**src/rtl/pc_branch_ctrl.sv**
```systemverilog
// rtl/pc_branch_ctrl.sv - fetch-side jump, load-use, flush and halt control
// Optional feature macro: PC_BRANCH_CTRL_PERF_EN (adds stall_count / jump_count outputs)
module pc_branch_ctrl #(
  parameter int INS_W        = 20,
  parameter int ADDR_W       = 8,
  parameter int FLUSH_CYCLES = 1
) (
  input  logic              clk,
  input  logic              reset,
  input  logic [INS_W-1:0]  ins,
  input  logic              zero_flag,
  input  logic              carry_flag,
  output logic [ADDR_W-1:0] jmp_loc,
  output logic              pc_mux_sel,
  output logic              stall,
  output logic              stall_pm,
  output logic              flush,
`ifdef PC_BRANCH_CTRL_PERF_EN
  output logic [15:0]       stall_count,
  output logic [15:0]       jump_count,
`endif
  output logic              halted
);

  localparam logic [4:0] OP_NOP = 5'b00000;
  localparam logic [4:0] OP_LD  = 5'b10100;
  localparam logic [4:0] OP_JMP = 5'b11000;
  localparam logic [4:0] OP_JZ  = 5'b11001;
  localparam logic [4:0] OP_JC  = 5'b11010;
  localparam logic [4:0] OP_HLT = 5'b11111;

  localparam logic [1:0] FLUSH_LOAD = 2'(FLUSH_CYCLES);

  typedef enum logic [1:0] {
    RUN    = 2'd0,
    FLUSH  = 2'd1,
    LSTALL = 2'd2,
    HALT   = 2'd3
  } state_t;

  state_t state, state_next;

  logic              ld_pending;
  logic [2:0]        ld_rd;
  logic [1:0]        flush_cnt, flush_cnt_next;
  logic [ADDR_W-1:0] jmp_reg;
  logic              ld_set;
  logic              jump_take;

  // Instruction fields
  logic [4:0]        opcode;
  logic [2:0]        rd, rs1, rs2;
  logic [ADDR_W-1:0] target;

  assign opcode = ins[19:15];
  assign rd     = ins[14:12];
  assign rs1    = ins[11:9];
  assign rs2    = ins[8:6];
  assign target = ins[ADDR_W-1:0];

  logic is_ld, is_hlt, is_alu, jump_taken, hazard;

  assign is_ld      = (opcode == OP_LD);
  assign is_hlt     = (opcode == OP_HLT);
  // NOP shares the bit4 = 0 space but has no source operands, so it never stalls
  assign is_alu     = !opcode[4] && (opcode != OP_NOP);
  assign jump_taken = (opcode == OP_JMP) ||
                      ((opcode == OP_JZ) && zero_flag) ||
                      ((opcode == OP_JC) && carry_flag);
  assign hazard     = ld_pending && is_alu && ((rs1 == ld_rd) || (rs2 == ld_rd));

  // Moore outputs decoded from state
  assign flush  = (state == FLUSH);
  assign halted = (state == HALT);

  // State register plus load-tracking, flush counter and last jump target
  always_ff @(posedge clk) begin
    if (!reset) begin
      state      <= RUN;
      ld_pending <= 1'b0;
      ld_rd      <= 3'd0;
      flush_cnt  <= 2'd0;
      jmp_reg    <= '0;
    end else begin
      state      <= state_next;
      flush_cnt  <= flush_cnt_next;
      ld_pending <= ld_set;
      if (ld_set) begin
        ld_rd <= rd;
      end
      if (jump_take) begin
        jmp_reg <= target;
      end
    end
  end

  // Next-state and Mealy outputs; reset forces the fetch controls to idle values
  always_comb begin
    state_next     = state;
    flush_cnt_next = flush_cnt;
    pc_mux_sel     = 1'b1;
    jmp_loc        = jmp_reg;
    stall          = 1'b0;
    stall_pm       = 1'b0;
    ld_set         = 1'b0;
    jump_take      = 1'b0;

    case (state)
      RUN, LSTALL: begin
        if (is_hlt) begin
          // Hold the PC on the HLT so nothing behind it is fetched
          stall      = 1'b1;
          stall_pm   = 1'b1;
          state_next = HALT;
        end else if (jump_taken) begin
          pc_mux_sel     = 1'b0;
          jmp_loc        = target;
          jump_take      = 1'b1;
          state_next     = FLUSH;
          flush_cnt_next = FLUSH_LOAD;
        end else if ((state == RUN) && hazard) begin
          // Replay the consumer once so the load result is available
          stall      = 1'b1;
          stall_pm   = 1'b1;
          state_next = LSTALL;
        end else begin
          ld_set     = is_ld;
          state_next = RUN;
        end
      end
      FLUSH: begin
        if (flush_cnt <= 2'd1) begin
          state_next = RUN;
        end else begin
          flush_cnt_next = flush_cnt - 2'd1;
        end
      end
      HALT: begin
        stall    = 1'b1;
        stall_pm = 1'b1;
      end
      default: begin
        state_next = RUN;
      end
    endcase

    if (!reset) begin
      pc_mux_sel = 1'b1;
      jmp_loc    = '0;
      stall      = 1'b0;
      stall_pm   = 1'b0;
      jump_take  = 1'b0;
      ld_set     = 1'b0;
    end
  end

`ifdef PC_BRANCH_CTRL_PERF_EN
  // Saturating event counters for stalled and redirected fetch cycles
  always_ff @(posedge clk) begin
    if (!reset) begin
      stall_count <= 16'd0;
      jump_count  <= 16'd0;
    end else begin
      if (stall && (state != HALT) && (stall_count != 16'hFFFF)) begin
        stall_count <= stall_count + 16'd1;
      end
      if (jump_take && (jump_count != 16'hFFFF)) begin
        jump_count <= jump_count + 16'd1;
      end
    end
  end
`endif

endmodule

```
**config.mk**
```make
export PLATFORM = ihp-sg13g2
export DESIGN_NAME = pc_branch_ctrl
export DESIGN_NICKNAME = d
export VERILOG_FILES = /design/src/rtl/pc_branch_ctrl.sv
export SDC_FILE = /design/constraint.sdc
export NUM_CORES = 1
export LEC_CHECK = 0
export BUFFER_PORTS_ARGS = -buffer_cell sg13g2_buf_2
export CORE_AREA = 20 20 83 86
export CTS_CLUSTER_SIZE = 7
export DETAILED_ROUTE_END_ITERATION = 7
export DIE_AREA = 0 0 103 106
export GPL_ROUTABILITY_DRIVEN = 0
export PLACE_DENSITY_LB_ADDON = 0.3
export SETUP_SLACK_MARGIN = 0.4
export SLEW_MARGIN = 20
export SYNTH_ARGS = -nofsm -noshare
export SYNTH_HDL_FRONTEND = slang
export SYNTH_SLANG_ARGS = --single-unit
```
**constraint.sdc**
```tcl
create_clock -name clk -period 1.2 [get_ports clk]
set_input_delay 0.06 -clock clk [delete_from_list [all_inputs] [get_ports clk]]
set_output_delay 0.06 -clock clk [all_outputs]
set_load 0.1 [all_outputs]
```
* Word level (Yosys, flattened, before mapping) *
Cells that the tools add are included.

word-level totals
  bits of input ports = 24
  bits in registers = 16
  output and inout bits = 13
  logic and storage cells = 68

operators by class
  $lt $le $gt $ge = 1
  add/subtract/negate cells = 1
  reduce and logical (&&, ||, !) cells = 16
  multiplexer cells = 31
  equality and inequality tests = 14

operator list
  kind                                                 number
  2-to-1 mux 8 bit                                     4
  == test 5 bit, second input constant                 5
  2-to-1 mux 1 bit                                     17
  2-to-1 mux 2 bit                                     7
  case mux 2 bit (2 select lines)                      2
  == test 3 bit                                        2
  logical AND 1 bit                                    6
  != test 2 bit, second input constant                 3
  nonzero test 5 bit                                   1
  == test 2 bit, second input constant                 2
  AND reduction 4 bit                                  1
  logical OR 1 bit                                     3
  == test 2 x 1 -> 1 bit, second input constant        1
  <= comparator 2 x 1 -> 1 bit, second input constant  1
  zero test 2 bit                                      1
  != test 2 x 1 -> 1 bit, second input constant        1
  case mux 1 bit (2 select lines)                      1
  AND reduction 2 bit                                  1
  nonzero test 2 bit                                   1
  OR reduction 2 bit                                   1
  subtractor 2 x 1 -> 2 bit, second input constant     1
  zero test 1 bit                                      1

* Depth between registers and ports, before layout *
Gate-level depths: netlist of run 1.

  depth after elaboration = 10
  depth in mapped cells = 6
  depth with buffers taken out = 4

* Worst setup path before layout of run 1 *
No wires, ideal clock.

  path kind = flip-flop to output port
  from = register ld_rd[1]
  to = output stall_pm
  setup slack = -0.489 ns
  cell stages (with the launch flop) = 6
  buffers on the path = 1
  arrival time = 1.629 ns
  data required time = 1.140 ns
  cell sequence = dfrbpq_1 xor2_1 nor3_1 o21ai_1 a21oi_1 buf_1

between the ends
  cells in the longest elaborated chain, start to end = 9
  elaborated cells on any way between the ends = 10
  those cells by class = eq/ne (2); mux (5); reduce/logical (3)

ends and longest elaborated chain
  what                                 RTL line  source
  start, declared                      44        logic [2:0] ld_rd;
  start signal, assigned               89        ld_rd <= rd;
  == test 3 bit                        70        assign hazard = ld_pending && is_alu && ((rs1 == ld_rd) || (rs2 == ld_rd));
  logical OR 1 bit (*)                 70
  logical AND 1 bit (*)                70
  logical AND 1 bit (*)                121       end else if ((state == RUN) && hazard) begin
  2-to-1 mux 1 bit (*) (3 in a row)    --
  case mux 1 bit (2 select lines) (*)  --
  2-to-1 mux 1 bit (*)                 --
  end, declared                        16        output logic stall_pm,

Every way passes the cells marked *; elsewhere a longest branch is shown, timed or not.

* Final worst setup path of run 1 *
  from = register ld_pending
  to = register state[1]

between the ends
  cells in the longest elaborated chain, start to end = 7

ends and longest elaborated chain
  what                             RTL line  source
  start, declared                  43        logic ld_pending;
  start signal, assigned           87        ld_pending <= ld_set;
  logical AND 1 bit (2 in a row)   70
  logical AND 1 bit                121
  2-to-1 mux 2 bit                 121
  2-to-1 mux 2 bit                 115       end else if (jump_taken) begin
  2-to-1 mux 2 bit                 110       if (is_hlt) begin
  case mux 2 bit (2 select lines)  108       case (state)
  end signal, assigned             85        state <= state_next;
  end, declared                    41        state_t state, state_next;

Every way passes these cells.
A chain may end at the register's enable or synchronous reset.

==> results.yml, run 1 <==
yosys:
  synth_seq_cells: 16
  yosysTopAreaCell: "dfrbpq_1"
  yosysMostFrequentCell: "and2_1"
  ys_seq_area_frac: 0.4273
  synth_top_area_share: 0.4273
  syn-instance-count: 102
  synth_cell_type_count: 24
  syn_area_per_cell_sq_um: 17.98
  yosysWarnings: 1
  ys_top_cells_by_area: "dfrbpq_1, mux2_1, and2_1"
  ys.flop_type: "dfrbpq_1"
  syn-cell-area_sq_um: 1834
  synth_common_cells: "and2_1, dfrbpq_1, mux2_1"
timing:
  drv_fanout: 0
  fmaxAchievable_mhz: 822.3
  rsz0062_at_grt: "yes"
  fin_worst_skew_ns: 0.02108
  period_share: 1.013
  worst_pin_slew_ns: 0.3344
  slew_violations: 0
  setup_viol: 3
  maxSlewHeadroom: 0.8666
  layout_setup_ws_ns: -0.01603
  tns_ns: -0.03222
  hold_viol_final: 0
  min_period_ns: 1.216
cells_and_area:
  drive_above_1_share: 0.4588
  final_nets: 217
  fin_util: 0.8615
  fill_cells: 120
  seq_area_sq_um: 791.1
  diodes: 0
  multi_input_area_sq_um: 988.8
  syn2layout_area_growth_pct: 77.25
  largest_reg_flops: 8
drt:
  routedWlPerCell_um: 29.31
  drt-pass1-iter-count: 4
  vias: 1100
  drt_wl_total_um: 5686
  drcViolationCount: 0
  route.metal4.wl_um: 470
  wl_metal2_um: 3231
  route.metal3.wl_um: 1984
  dr.first_iter.drc_count: 85
  final_antenna_net_count: 0
  top_layer: "Metal4"
  viasPerCell: 5.670
floorplan:
  die_area_sq_um: 10920
  die_h_um: 106
  start_util: 0.4861
  nWellTaps: 0
  ios: 37
  fp.dieW_um: 103
  coreArea_sq_um: 3774
  num_rows: 16
setup_path:
  rrSetupSlack_ns: -0.02
  path_cells: "nand2b_1 > nor4_2 > o21ai_1 > buf_1 > buf_1 > buf_1 > buf_1 > buf_2 > a21oi_2"
  crit_buf_inv: 5
  crit_type: "register to register"
  path_max_fanout: 2
  arrival_ns: 1.30
  cp-start-kind: "register"
  crit_family: "buffers and inverters"
  slowest_stage: "nor4_2"
  r2r_cells: 9
  regToRegEndpoint: "state[1]$_SDFFE_PN0P_"
  worstPathRequired_ns: 1.28
  cpPeakStageDelay_ns: 0.22
  r2r-start: "ld_pending$_SDFF_PN0_"
  endpoint_kind: "register"
  cp_common_cell: "buf_1"
power_and_ir_drop:
  switching_power_mw: 0.2627
  pwr_density_cell_nw_per_um2: 379.1
  clkPwrFrac: 0.207
  p_comb_frac: 0.193
  p_leak_nw: 75.50
  sw_frac_of_total: 0.2132
  max-vdd-ir-drop_mv: 4.146
  power.internal_mw: 0.9697
  seqPwrFrac: 0.600
clock_tree:
  clockBufferDepth: 2
  cts_tree: "done"
  clk_latency_ns: 0.20
  cts-buffers-inserted: 5
  path_clk_slew_ns: 0.07
  hold_buffers: 0
  ctsRootBufferMaster: "buf_2"
  cts_htree_levels: 2
  clock-sinks: 16
run_status:
  status: "complete, but fails checks"
  violations: "negative setup slack"
hold_path:
  hp-class: "primary input to register"
  min_from: "ins[13]"
  hold_end: "ld_rd[1]$_SDFFE_PN0P_"
  hold_path_depth: 3
placed_design:
  pre_cts_slack_ns: 0.09123
  hpwl_um: 2944
  io_buffer_count: 36
global_route:
  grt_max_degree: 9
  antenna_found_initial: 0
  grt_pass1_wl_um: 6948
  grt_pass1_vias: 1102
  track_usage: 0.06040
  overflow: 0
run:
  maxCapViolations: 0
==> cells by family after synthesis <==
| group | after synthesis | synth area share |
|---|---|---|
| AO/OA/AOI/OAI | 9 | 0.04748 |
| XOR/XNOR | 7 | 0.05539 |
| buffers and inverters | 10 | 0.06627 |
| flip-flops | 16 | 0.4273 |
| multiplexers | 19 | 0.1958 |
| other | 1 | 0.003956 |
| AND/OR/NAND/NOR | 40 | 0.2038 |
==> layer usage <==
layer   track usage  vias to the layer above
Metal5            0                        -
Metal4     0.007816                        0
Metal3      0.07999                       64
Metal2       0.1687                      516
Metal1            -                      520
==> cells in the final DEF (no fill, tap or decap), types with 2 or more instances in the layout <==
master     n
nand2_1    2
nand2b_1   4
nor3_1     2
buf_8     15
nor2b_2    2
tiehi     16
mux2_2    16
o21ai_1    3
dfrbpq_1  12
and2_1    20
xor2_1     7
inv_1      3
buf_1     26
mux2_1     3
nor3_2     2
a21oi_2    3
a21oi_1    2
dfrbpq_2   4
buf_2     30
buf_16    11
==> stage by stage <==
step	std cells	hold slack (ns)	total power, mW	cell area (sq um)
final	194	0.1424	1.232	3251
after detailed placement	154	0.3118	0.9161	2546
after global routing	194	0.1358	1.264	3251
after global placement	154	0.2894	0.9115	2546
after floorplan	117	0.2096	0.8553	1990
after CTS	187	0.1324	1.177	2987
==> cell type report <==
class                      instances  share of cell area
clock buffer                       8             0.02065
inverter                           4            0.008371
multi-input combinational         75              0.3041
sequential                        16              0.2433
tie                               16             0.03571
timing repair buffer              75              0.3878
==> worst reg2reg max path: stages (launching register included) <==
cell	delay, ns
dfrbpq_1	0.21
nand2b_1	0.10
nor4_2	0.22
o21ai_1	0.14
buf_1	0.10
buf_1	0.06
buf_1	0.06
buf_1	0.07
buf_2	0.08
a21oi_2	0.06
==> power by group through the flow <==
stage                     sequential (mW)  clock [mW]  combinational, mW
after floorplan                     0.749           0              0.106
after global placement              0.750           0              0.161
after detailed placement            0.751           0              0.165
after CTS                           0.739       0.244              0.195
after global routing                0.739       0.275              0.249
final                               0.739       0.255              0.238
==> worst max-delay path by stage <==
stage                           from                     to  slack [ns]  depth (start not counted)
2_1_floorplan  ld_rd[0]$_SDFFE_PN0P_               stall_pm        0.06                          5
3_3_place_gp                 ins[16]             jmp_loc[2]        0.13                          7
3_5_place_dp                 ins[16]             jmp_loc[4]        0.09                          7
4_1_cts                      ins[16]             jmp_loc[4]        0.12                          7
5_1_grt        ld_pending$_SDFF_PN0_  state[1]$_SDFFE_PN0P_       -0.07                          9
6_report       ld_pending$_SDFF_PN0_  state[1]$_SDFFE_PN0P_       -0.02                          9
==> repair_timing <==
item,in CTS,in global routing
pin swaps,4,4
setup buffers,25,7
resized for setup,24,26
setup endpoints to repair,23,28
(Power assumes the default switching activity.)
==> run 2: changes to the inputs <==
REMOVE_ABC_BUFFERS = 1   (was default)
SKIP_CTS_REPAIR_TIMING = 1   (was default)
==> run 2 against run 1 <==
Net effect: the run still ends with negative setup slack unresolved; non-clock buffer count fell by 20; worst setup slack about the same; register-to-register slack gained 0.29 ns; sequential power hardly changed; clock skew is 0.015 ns lower; utilization decreased by 9.1 points; largest power group unchanged.
==> results.yml, run 2 (same netlist as run 1, synthesis figures left out) <==
timing:
  worst_pin_slew_ns: 0.1884
  maxSlewHeadroom: 0.9249
  period_share: 1.013
  layout_setup_ws_ns: -0.01566
  drv_fanout: 0
  slew_violations: 0
  hold_ws_ns: 0.07073
  fin_worst_skew_ns: 0.006162
  rsz0062_at_grt: "yes"
  setup_viol: 7
  hold_viol_final: 0
  fmaxAchievable_mhz: 822.6
  min_period_ns: 1.216
setup_path:
  crit_type: "primary input to primary output"
  r2r-start: "state[0]$_SDFFE_PN0P_"
  endpoint_kind: "primary output"
  regToRegEndpoint: "ld_rd[1]$_SDFFE_PN0P_"
  r2r_cells: 6
  path_max_fanout: 5
  arrival_ns: 1.16
  slowest_stage: "nor2b_2"
  worstPathRequired_ns: 1.14
  cp-start-kind: "primary input"
  cpPeakStageDelay_ns: 0.25
  path_cells: "buf_2 > nand3b_1 > a221oi_1 > nor2b_2 > buf_8 > mux2_1 > buf_16"
  rrSetupSlack_ns: 0.27
placed_design:
  hpwl_um: 2989
  placedCellCount: 153
  io_buffer_count: 36
  placed_area_sq_um: 2527
floorplan:
  fp.dieW_um: 103
  die_h_um: 106
  nWellTaps: 0
  start_util: 0.4861
  num_rows: 16
  coreArea_sq_um: 3774
  ios: 37
  die_area_sq_um: 10920
drt:
  viasPerCell: 5.333
  dr.first_iter.drc_count: 60
  drcViolationCount: 0
  routedWlPerCell_um: 25.30
  drt_wl_total_um: 4327
  drt-pass1-iter-count: 4
  vias: 912
  final_antenna_net_count: 0
clock_tree:
  ctsRootBufferMaster: "buf_2"
  cts-buffers-inserted: 5
  clockBufferDepth: 2
  cts_tree: "done"
  clk_latency_ns: 0.19
  path_clk_slew_ns: 0.05
  clock-sinks: 16
  cts_htree_levels: 2
run_status:
  status: "complete, but fails checks"
  violations: "negative setup slack"
cells_and_area:
  diodes: 0
  final_nets: 197
  fin_cells: 171
  syn2layout_area_growth_pct: 58.46
  fin_area_sq_um: 2907
  largest_reg_flops: 8
  final_cell_mix: "buf_2, and2_1, tiehi, mux2_2, buf_1"
  drive_above_1_share: 0.4327
  final_common_cell: "buf_2"
  fin_util: 0.7702
global_route:
  overflow: 0
  top_usage_layer: "Metal2"
  grt_pass1_wl_um: 5810
  grt_pass1_vias: 876
  antenna_found_initial: 0
  grtUsagemetal3: 0.06452
  grt_max_degree: 9
  global_route.usage.metal4: 0
  metal2_usage: 0.1513
  track_usage: 0.05057
hold_path:
  hold_end: "ld_rd[0]$_SDFFE_PN0P_"
  min_from: "reset"
  hold_path_depth: 2
  hp-class: "primary input to register"
power_and_ir_drop:
  max-vdd-ir-drop_mv: 4.477
  total_power_mw: 1.147
  p_leak_nw: 87.64
  pwr_density_cell_nw_per_um2: 394.7
run:
  maxCapViolations: 0
run 2: changes by cell type in the layout (fill, tap and decap cells not counted), sizes merged:
cell,before,now
buf,83,60
run 2: worst max path at each step:
stage                          start          to  slack (ns)  cells after the start
2_1_floorplan  ld_rd[1]$_SDFFE_PN0P_       stall       -0.57                      4
6_report                     ins[18]  jmp_loc[2]       -0.02                      7
5_1_grt                      ins[18]  jmp_loc[7]       -0.10                      7
3_5_place_dp                 ins[17]  jmp_loc[5]       -0.03                      7
4_1_cts                      ins[17]  jmp_loc[5]       -0.04                      7
3_3_place_gp                 ins[16]  jmp_loc[5]        0.03                      7
run 2: critical path: cells and delay by family:
family	cells	cell delay, ns
AND/OR/NAND/NOR	2	0.39
AO/OA/AOI/OAI	1	0.17
multiplexers	1	0.20
buffers and inverters	3	0.33
run 2: stage by stage:
stage | setup TNS (ns) | setup slack, ns
2_1_floorplan | -1.444 | -0.5701
3_3_place_gp | 0 | 0.02542
3_5_place_dp | -0.04304 | -0.02826
4_1_cts | -0.06247 | -0.03797
5_1_grt | -0.7189 | -0.1002
6_report | -0.09161 | -0.01566
run 2: per-layer routing:
layer / vias to the layer above / share of wire / routed length [um]
Metal5: - / 0 / 0
Metal4: 0 / 0.022 / 97
Metal3: 22 / 0.35 / 1493
Metal2: 410 / 0.63 / 2736
Metal1: 480 / - / -
run 2: power breakdown:
part           internal, mW  total (mW)  switching [mW]
clock                0.0825       0.206           0.123
sequential            0.734       0.740         0.00533
combinational         0.102       0.202          0.0991
total                 0.919        1.15           0.228
run 2: area by class of cell:
| cell class | instances | area (sq um) |
|---|---|---|
| Fill cell | 152 | 867.3 |
| Clock buffer | 5 | 45.36 |
| Timing Repair Buffer | 55 | 950.7 |
| Tie cell | 16 | 116.1 |
| Inverter | 4 | 23.59 |
| Multi-Input combinational cell | 75 | 979.8 |
| Sequential cell | 16 | 791.1 |
